## src/rtl/serial_adder_pkg.sv

```systemverilog
// Shared definitions for the bit-serial adder: FSM state encoding and counter sizing.
package serial_adder_pkg;

  typedef enum logic [1:0] {
    ST_IDLE = 2'd0,
    ST_RUN  = 2'd1,
    ST_DONE = 2'd2
  } state_t;

  function automatic int count_width(input int w);
    return (w < 2) ? 1 : $clog2(w);
  endfunction

endpackage

```

## src/rtl/serial_adder_fa.sv

```systemverilog
// One-bit full adder used as the serial datapath slice.
module serial_adder_fa (
  input  logic a,
  input  logic b,
  input  logic c_in,
  output logic s,
  output logic c_out
);

  assign s     = a ^ b ^ c_in;
  assign c_out = (a & b) | (c_in & (a ^ b));

endmodule

```

## src/rtl/serial_adder.sv

```systemverilog
// Bit-serial W-bit adder: one full-adder slice fed LSB-first, one bit per clock.
// Optional SERIAL_ADDER_OVF_EN adds a two's-complement overflow output.
//
// state   | meaning
// --------+-----------------------------------------------
// ST_IDLE | waiting for start; previous result held
// ST_RUN  | one operand bit pair added per clock (W clocks)
// ST_DONE | one-cycle result-valid pulse
module serial_adder
  import serial_adder_pkg::*;
#(
  parameter int W = 8
) (
  input  logic         clk,
  input  logic         rst_n,
  input  logic         start,
  input  logic [W-1:0] a,
  input  logic [W-1:0] b,
  input  logic         c_in,
  output logic         busy,
  output logic         done,
  output logic [W-1:0] sum,
`ifdef SERIAL_ADDER_OVF_EN
  output logic         ovf,
`endif
  output logic         c_out
);

  localparam int CW = count_width(W);
  localparam logic [CW-1:0] LAST = CW'(W - 1);

  state_t         state, state_nxt;
  logic [W-1:0]   a_sr, b_sr;
  logic           carry;
  logic [CW-1:0]  count;
  logic           fa_s, fa_co;

  serial_adder_fa u_fa (
    .a     (a_sr[0]),
    .b     (b_sr[0]),
    .c_in  (carry),
    .s     (fa_s),
    .c_out (fa_co)
  );

  always_ff @(posedge clk or negedge rst_n) begin
    if (!rst_n) state <= ST_IDLE;
    else        state <= state_nxt;
  end

  always_comb begin
    state_nxt = state;
    busy      = 1'b0;
    done      = 1'b0;
    case (state)
      ST_IDLE: if (start) state_nxt = ST_RUN;
      ST_RUN: begin
        busy = 1'b1;
        if (count == LAST) state_nxt = ST_DONE;
      end
      ST_DONE: begin
        done      = 1'b1;
        state_nxt = ST_IDLE;
      end
      default: state_nxt = ST_IDLE;
    endcase
  end

  // Sum fills from the MSB end so the first (LSB) result bit lands at bit 0 after W shifts.
  always_ff @(posedge clk or negedge rst_n) begin
    if (!rst_n) begin
      a_sr  <= '0;
      b_sr  <= '0;
      carry <= 1'b0;
      count <= '0;
      sum   <= '0;
      c_out <= 1'b0;
`ifdef SERIAL_ADDER_OVF_EN
      ovf   <= 1'b0;
`endif
    end else begin
      case (state)
        ST_IDLE: begin
          if (start) begin
            a_sr  <= a;
            b_sr  <= b;
            carry <= c_in;
            count <= '0;
          end
        end
        ST_RUN: begin
          carry <= fa_co;
          sum   <= {fa_s, sum[W-1:1]};
          a_sr  <= {1'b0, a_sr[W-1:1]};
          b_sr  <= {1'b0, b_sr[W-1:1]};
          if (count == LAST) begin
            c_out <= fa_co;
`ifdef SERIAL_ADDER_OVF_EN
            ovf   <= fa_co ^ carry;
`endif
          end else begin
            count <= count + CW'(1);
          end
        end
        default: ;
      endcase
    end
  end

endmodule

```

## config.mk

```make
export PLATFORM = asap7
export DESIGN_NAME = serial_adder
export DESIGN_NICKNAME = d
export VERILOG_FILES = /design/src/rtl/serial_adder_pkg.sv /design/src/rtl/serial_adder_fa.sv /design/src/rtl/serial_adder.sv
export SDC_FILE = /design/constraint.sdc
export NUM_CORES = 1
export LEC_CHECK = 0
export ABC_AREA = 1
export ABC_CLOCK_PERIOD_IN_PS = 640
export BUFFER_PORTS_ARGS = -buffer_cell BUFx2_ASAP7_75t_R
export CAP_MARGIN = 30
export CORE_MARGIN = 1
export CORE_UTILIZATION = 61
export CORNER = TC
export CTS_CLUSTER_SIZE = 8
export DETAILED_ROUTE_END_ITERATION = 10
export GPL_TIMING_DRIVEN = 0
export PLACE_DENSITY = 0.82
export SYNTH_ARGS = -nofsm -noshare
export SYNTH_HDL_FRONTEND = slang
export SYNTH_HIERARCHICAL = 1
export SYNTH_MINIMUM_KEEP_SIZE = 0
export SYNTH_SLANG_ARGS = --single-unit
```

## constraint.sdc

```tcl
# times in ps, capacitances in fF
create_clock -name clk -period 640 [get_ports clk]
set_input_delay 32 -clock clk [delete_from_list [all_inputs] [get_ports clk]]
set_output_delay 32 -clock clk [all_outputs]
set_load 1 [all_outputs]
```

==> results of run 1 <==
[per-stage QoR]
stage               cell area [sq um]  hold WS (ps)
floorplan                       25.30         10.84
global placement                28.77         56.07
detailed placement              28.77         56.42
CTS                             29.77        0.1735
global route                    30.57        0.4235
finish                          30.57         1.669
[how the worst max path moves through the flow]
stage	startpoint	end	slack [ps]	cells past startpoint
2_1_floorplan	state[1]$_DFFE_PN0P_	a_sr[5]$_DFFE_PN0P_	426	6
3_3_place_gp	state[1]$_DFFE_PN0P_	a_sr[3]$_DFFE_PN0P_	411	6
3_5_place_dp	state[1]$_DFFE_PN0P_	a_sr[3]$_DFFE_PN0P_	407	6
4_1_cts	state[1]$_DFFE_PN0P_	busy	372	3
5_1_grt	state[0]$_DFFE_PN0P_	busy	363	4
6_report	state[1]$_DFFE_PN0P_	busy	373	3
[synth_stat cells, drive strengths merged]
cell       count
AND2          11
AND3           2
AO21           8
AO22           2
AOI21         16
BUF            7
DFFASRHQN     31
FA             1
INV           27
NAND2         20
NOR2          14
OA21          14
OAI21          8
OR3            1
TIEHI          1
[power groups by stage]
stage	clock network, uW	registers (uW)	logic (uW)
finish	38.1	115	192
global route	40.5	116	201
CTS	38.8	115	191
detailed placement	0	116	190
global placement	0	116	187
floorplan	0	114	164
[sequential cells by signal, indices dropped and copies added, names as in the netlist]
name   count
a_sr       8
b_sr       8
sum        8
count      3
state      2
c_out      1
carry      1
[area by class of cell]
cell class | instances | area [sq um]
Buffer | 7 | 0.7727
Tap cell | 44 | 1.283
Fill cell | 174 | 6.313
Tie cell | 31 | 1.356
Timing Repair Buffer | 44 | 3.208
Multi-Input combinational cell | 97 | 10.09
Inverter | 27 | 1.327
Sequential cell | 31 | 11.75
Clock buffer | 8 | 0.7873
[routing by layer]
layer	up-vias	GRT usage	share of wire
M1	635	-	-
M2	863	0.1632	0.35
M3	91	0.1573	0.51
M4	25	0.02826	0.081
M5	0	0.03802	0.055
M6	0	0	0
M7	-	0	0
[logic make-up (layout without fill, tap and decap cells)]
family,count (synthesis),count (layout)
AOI/OAI and AO/OA,48,48
and+or+nand+nor,48,48
buffers and inverters,34,86
DFF,31,31
adders and majority gates,1,1
other,1,31
[placed cells by master (no fill, tap or decap), types with 7 or more instances in the layout]
| master | netlist | layout |
|---|---|---|
| OA21x2 | 14 | 14 |
| OAI21x1 | 8 | 8 |
| INVx1 | 21 | 21 |
| DFFASRHQNx1 | 31 | 31 |
| TIEHIx1 | 1 | 31 |
| AOI21x1 | 16 | 16 |
| BUFx2 | 1 | 51 |
| AO21x1 | 8 | 8 |
| NAND2x1 | 19 | 19 |
| AND2x4 | 7 | 7 |
| NOR2x1 | 14 | 14 |
==> impl_metrics.toml, run 1 <==
[status]
status = "finished, final reports clean"

[cts]
cts_root_buf = "BUFx2"
cts_hold_buffers = 3
cts_tree = "done"
clk_latency_ps = 50
htreeDepth = 2
cts.sinks = 31
cts_buffers = 5
postCtsSetupBuffers = 0
ctsLongestPathBuffers = 2
cts_resized = 0
clk_pin_slew_ps = 28

[cells_and_area]
area_growth_pct = 27.48
drive_above_1_share = 0.3796
nNetsFinal = 265
utilization = 0.8289
fin_cells = 289
antenna_cells = 0

[timing]
fin_crit_sh = 0.4165
finalHoldViolCount = 0
final.setup.tns_ps = 0
clock_skew_ps = 4.612
worst_pin_slew_ps = 137.5
drv_slew = 0
rsz0062_at_grt = "false"
fin_crit_ps = 266.6
fin_ws_ps = 373.4
setup_violations = 0
fmax_mhz = 3751
maxSlewHeadroom = 0.5703

[routing]
drc = 0
first_iter_violations = 12
detail-route-antenna-nets = 0
vias = 1614
m3_length_microns = 215
wl_m2_microns = 145
routedWlPerCell_microns = 1.446
viasPerCell = 5.585
dr_wl_m4_microns = 34
drt_wl_total_microns = 418
dr.pass1.iters = 2

[critical_path]
worstSetupPathType = "flip-flop to output port"
crit_required_ps = 608
cp_slowest_cell = "DFFASRHQNx1"
critPathMaxStageDelay_ps = 89
r2r_slack_ps = 405
rr_worst_depth = 6
startpoint_type = "flip-flop"
cp.arrival_ps = 235
reg2reg_from = "state[1]$_DFFE_PN0P_"
critPathTopFamily = "flip-flops"
crit_fanout = 10
worst-path-buf-inv = 2
worstReg2RegEnd = "a_sr[3]$_DFFE_PN0P_"
worstSetupEndpointType = "output port"
crit_chain = "NAND2x2 > INVx2 > BUFx2"

[die]
fp-row-count = 22
die_w_microns = 8.270
initial_core_util = 0.6502
dieHeight_microns = 8.270
coreArea_sq_um = 36.89
io_pins = 31
die_area_sq_um = 68.39

[power_and_ir_drop]
p_per_area_mw_per_mm2 = 11290
power_frac_seq = 0.333
netSwitchingPower_uw = 140.4
p_int_uw = 204.6
total_power_uw = 345.0
combPwrFrac = 0.557
p_leak_uw = 0.02056
switching_share = 0.4070
p_clk_frac = 0.110
peakVddDrop_v = 0.003675

[yosys]
synth-seq-cells = 31
synth_comb_area_leader = "compound AO/OA/AOI/OAI gates"
synthCells = 163
synth_warnings = 33
ys_types = 22
yosys.area_share.simple = 0.1945
synth-xor-area-share = 0
synth_top_area_share = 0.4900
ys_seq_area_frac = 0.4900
synth_fa_ha_area_frac = 0.008511
synth_area_leaders = "DFFASRHQNx1, AOI21x1, NAND2x1"
syn_area_per_cell_sq_um = 0.1471
synth_area_sq_um = 23.98
synth_compound_area_frac = 0.2176
yosys.area.top_type = "DFFASRHQNx1"

[place]
dp.cells = 267
gp_congestion = 0.4984
io_buffers = 30
dp_slack_ps = 406.6
hpwl_microns = 308

[global_routing]
grt_max_degree = 32
grtUsageTotal = 0.07867
grt_pass1_wl_microns = 665
grt_pass1_vias = 1535
grt_overflow = 0

[min_path]
hp-class = "input port to asynchronous set/reset pin"

[job]
cap_violations = 0
No activity file was read; power rests on OpenSTA's default activity.
==> inputs of run 2 (changes only) <==
ABC_CLOCK_PERIOD_IN_PS = 276   (was 640)
CORE_UTILIZATION = 56   (was 61)
PLACE_DENSITY = 0.77   (was 0.82)
clock period = 276 ps   (was 640 ps; I/O delays follow)
==> impl_metrics.toml, run 2 (synthesized netlist as in run 1, its figures left out) <==
[power_and_ir_drop]
peakVddDrop_v = 0.009093
netSwitchingPower_uw = 324.2
power_frac_seq = 0.333
switching_share = 0.4067
p_per_area_mw_per_mm2 = 24780
p_int_uw = 472.8
p_leak_uw = 0.02196
p_clk_frac = 0.105
combPwrFrac = 0.562

[cells_and_area]
multi_input_area_sq_um = 10.09
drive_above_1_share = 0.4307
fin_cells = 313
layout_common_cells = "BUFx2, DFFASRHQNx1, TIEHIx1"
regArea_sq_um = 11.75
nNetsFinal = 287
design_area_sq_um = 32.16
fillerInstances = 205
reg_top3 = "a_sr (8), b_sr (8), sum (8)"
final_common_cell = "BUFx2"
antenna_cells = 0
area_growth_pct = 34.10

[global_routing]
gr-usage-m4 = 0.03428
grtUsageTotal = 0.08259
grt_max_degree = 26
grt_pass1_vias = 1755
grt_pass1_wl_microns = 740
use_m3 = 0.1684
grt_overflow = 0
use_m2 = 0.1773
busiest_layer = "M2"

[critical_path]
rr_worst_depth = 6
path_depth = 3
crit_chain = "NAND2x2 > INVx2 > BUFx2"
cp.arrival_ps = 233
crit_fanout = 10
startpoint_type = "flip-flop"
critPathMaxStageDelay_ps = 89
worstSetupEndpointType = "output port"
critPathTopFamily = "flip-flops"
cp_slowest_cell = "DFFASRHQNx1"
startpoint = "state[1]$_DFFE_PN0P_"
reg2reg_from = "state[1]$_DFFE_PN0P_"
worstSetupPathType = "flip-flop to output port"
crit_required_ps = 262
worst-path-buf-inv = 2

[routing]
first_iter_violations = 30
routedWlPerCell_microns = 1.361
detail-route-antenna-nets = 0
viasPerCell = 5.393
drc = 0
drt_wl_total_microns = 426
dr.pass1.iters = 2
vias = 1688

[die]
initial_core_util = 0.5960
dieHeight_microns = 8.544
fp-row-count = 23
coreArea_sq_um = 40.24
io_pins = 31
die_w_microns = 8.544
die_area_sq_um = 73.00

[timing]
fin_crit_ps = 247.0
fin_crit_sh = 0.8951
setup_violations = 0
final.setup.tns_ps = 0
finalHoldViolCount = 0
maxSlewHeadroom = 0.6297
rsz0062_at_grt = "false"
fmax_mhz = 4048
drv_slew = 0
worst_pin_slew_ps = 118.5
clock_skew_ps = 4.419

[cts]
ctsLongestPathBuffers = 2
cts_resized = 0
clk_pin_slew_ps = 29
cts_tree = "done"
htreeDepth = 2
cts.sinks = 31
clk_latency_ps = 50
cts_buffers = 5
cts_root_buf = "BUFx2"

[place]
io_buffers = 30
placed_area_sq_um = 28.82
dp.cells = 269
gp_congestion = 0.5013
hpwl_microns = 296.9

[min_path]
hp-class = "input port to asynchronous set/reset pin"

[job]
cap_violations = 0

[status]
status = "finished, final reports clean"
==> run 2: cell count changes in the layout (fill, tap and decap cells not counted), sizes merged <==
| cell | change |
|---|---|
| BUF | +22 |
==> run 2: final timing paths <==
| check | end | slack [ps] |
|---|---|---|
| setup / recovery | busy | 29 |
| hold / removal | sum[0]$_DFFE_PN0P_ | 6 |
| setup reg to reg | a_sr[3]$_DFFE_PN0P_ | 43 |
| hold reg to reg | a_sr[6]$_DFFE_PN0P_ | 55 |
| max in group asynchronous | a_sr[0]$_DFFE_PN0P_ | 195 |
| min in group clk | b_sr[6]$_DFFE_PN0P_ | 14 |
==> run 2: per-stage QoR <==
stage / utilization / hold WS, ps / power (uW) / worst slack (ps)
2_1_floorplan: - / -7.363 / 643.4 / 61.93
3_3_place_gp: 0.7163 / 39.16 / 702.4 / 46.47
3_5_place_dp: 0.7163 / 39.24 / 709.3 / 46.44
4_1_cts: 0.7975 / 0.5511 / 800.4 / 27.59
5_1_grt: 0.7993 / 7.428 / 828.3 / 17.70
6_report: 0.7993 / 6.173 / 797.1 / 28.95
==> run 2: cell type report <==
class,count,share of cell area
tap,46,0.04170
timing repair buffer,66,0.1496
clock buffer,8,0.02221
buffer,7,0.02403
sequential,31,0.3654
multi-input combinational,97,0.3137
tie,31,0.04216
inverter,27,0.04125
==> run 2: power groups by stage <==
stage	clock network, uW	registers (uW)	logic [uW]
after global placement	0	268	434
after global routing	88.6	269	470
after CTS	85.2	266	450
final	83.8	265	448
after floorplan	0	264	379
after detailed placement	0	270	439
==> run 2: tightest hold or removal path, cell delays in order <==
cell   delay, ps
BUFx2         13
BUFx2         16
BUFx2         51
==> run 2: repair_timing <==
action / 4_1_cts / 5_1_grt
endpoints found under the hold margin: 48 / 1
setup endpoints to repair: 0 / 0
hold buffers: 35 / 1
setup buffers: 0 / 0
==> run 2: routing by layer <==
layer / part of all wire / routed length [microns]
M7: 0 / 0
M6: 0 / 0
M5: 0.040 / 17
M4: 0.082 / 35
M3: 0.52 / 222
M2: 0.35 / 150
==> inputs of run 3 (changes only) <==
ABC_CLOCK_PERIOD_IN_PS = 200   (was 276)
CORE_UTILIZATION = 51   (was 56)
CTS_CLUSTER_SIZE = unset   (was 8)
PLACE_DENSITY = 0.73   (was 0.77)
clock period = 200 ps   (was 276 ps; I/O delays follow)
==> impl_metrics.toml, run 3 (synthesized netlist as in run 1, its figures left out) <==
[routing]
top_layer_used = "M5"
vias = 1869
drc = 0
detail-route-antenna-nets = 0
first_iter_violations = 10
wl_m2_microns = 174
drt_wl_total_microns = 490
dr_wl_m4_microns = 38
m3_length_microns = 260
routedWlPerCell_microns = 1.445
dr.pass1.iters = 3
viasPerCell = 5.513

[cts]
cts_root_buf = "BUFx2"
cts.sinks = 31
htreeDepth = 2
cts_tree = "done"
ctsLongestPathBuffers = 2
clk_pin_slew_ps = 28
cts_buffers = 5
clk_latency_ps = 49

[critical_path]
crit_required_ps = 232
cp.arrival_ps = 252
critPathTopFamily = "flip-flops"
worstSetupPathType = "flip-flop to flip-flop"
worstSetupEndpointType = "flip-flop"
r2r_slack_ps = -20
crit_chain = "INVx2 > FAx1 > INVx3 > AND3x1 > AO21x1"
critPathMaxStageDelay_ps = 66
startpoint_type = "flip-flop"
worst-path-buf-inv = 2
crit_fanout = 2
cp_slowest_cell = "DFFASRHQNx1"

[cells_and_area]
layout_common_cells = "BUFx2, DFFASRHQNx1, TIEHIx1"
final_common_cell = "BUFx2"
nNetsFinal = 311
reg_top3 = "a_sr (8), b_sr (8), sum (8)"
area_growth_pct = 52.58
drive_above_1_share = 0.5225
fin_cells = 339
antenna_cells = 0
fillerInstances = 228

[timing]
fin_crit_sh = 1.098
final.setup.tns_ps = -333.8
maxSlewHeadroom = 0.6063
fmax_mhz = 4555
worst_pin_slew_ps = 126.0
fin_ws_ps = -19.54
drv_slew = 0
setup_violations = 29
rsz0062_at_grt = "true"
fin_crit_ps = 219.5
clock_skew_ps = 3.887
finalHoldViolCount = 0

[global_routing]
grt_pass1_wl_microns = 796
grtUsageTotal = 0.08077
grt_overflow = 0
grt_max_degree = 29
grt_pass1_vias = 1827

[die]
initial_core_util = 0.5222
fp-row-count = 25
io_pins = 31
die_area_sq_um = 78.45
coreArea_sq_um = 45.93
die_w_microns = 8.857
dieHeight_microns = 8.857

[place]
gp_congestion = 0.4936
hpwl_microns = 301.5
dp.cells = 273
io_buffers = 30

[status]
status = "complete, but fails checks"
violations = "negative setup slack"

[power_and_ir_drop]
peakVddDrop_v = 0.007587
p_leak_uw = 0.02928
p_per_area_mw_per_mm2 = 36860
total_power_uw = 1349

[min_path]
hp-class = "input port to flip-flop"

[job]
cap_violations = 0
-- run 3: cell count changes in the layout (fill, tap and decap cells not counted), sizes merged --
cell / delta
BUF: +22
-- run 3: area by class of cell --
type	count	area [sq um]	area share
Sequential cell	31	11.75	0.3211
Multi-Input combinational cell	97	10.85	0.2964
Timing Repair Buffer	92	8.136	0.2223
Tap cell	50	1.458	0.03984
Inverter	27	1.414	0.03865
Tie cell	31	1.356	0.03705
Buffer	5	1.196	0.03267
Clock buffer	6	0.4374	0.01195
-- run 3: report_power, final --
| part | leakage (uW) | switching [uW] | internal (uW) | total [uW] |
|---|---|---|---|---|
| clock network | 0.000409 | 56.3 | 30.5 | 86.8 |
| registers | 0.00529 | 67.9 | 305 | 372 |
| logic | 0.0236 | 405 | 485 | 890 |
-- run 3: per-layer routing --
layer  track usage  vias up
M1               -      725
M2          0.1632     1028
M3          0.1751       92
M4         0.02643       24
M5         0.02658        0
M6               0        0
M7               0        -
-- run 3: path summary, 6_finish.rpt --
kind	start	end	cells past startpoint
setup / recovery	b_sr[0]$_DFFE_PN0P_	sum[7]$_DFFE_PN0P_	5
hold / removal	a[6]	a_sr[6]$_DFFE_PN0P_	5
setup reg to reg	b_sr[0]$_DFFE_PN0P_	sum[7]$_DFFE_PN0P_	5
hold reg to reg	a_sr[6]$_DFFE_PN0P_	a_sr[6]$_DFFE_PN0P_	1
max in group asynchronous	rst_n	state[0]$_DFFE_PN0P_	5
min in group asynchronous	rst_n	sum[4]$_DFFE_PN0P_	5
-- run 3: timing repair --
item / CTS / global route
hold buffers: 38 / 0
pin swaps: 9 / 2
cloned: 4 / 2
gates resized for setup: 29 / 15
setup buffers: 11 / 7
endpoints found under the hold margin: 49 / 0
setup endpoints to repair: 32 / 32
-- run 3: worst register-to-register path, delay by kind of cell (launching register included) --
kind / cells / stage delay, ps
buffers and inverters: 2 / 29
DFF: 1 / 66
adders and majority gates: 1 / 65
and+or+nand+nor: 1 / 26
AOI/OAI and AO/OA: 1 / 17
-- run 3: through the flow --
stage	hold slack (ps)	cell area, sq um	util	setup slack (ps)
final	8.695	36.60	0.7968	-19.54
after global routing	5.815	36.60	0.7968	-28.63
after CTS	7.184	35.30	0.7686	-20.61
after detailed placement	35.45	29.17	0.6352	-31.08
after global placement	35.45	29.17	0.6352	-29.04
after floorplan	-11.16	25.53	-	-14.07
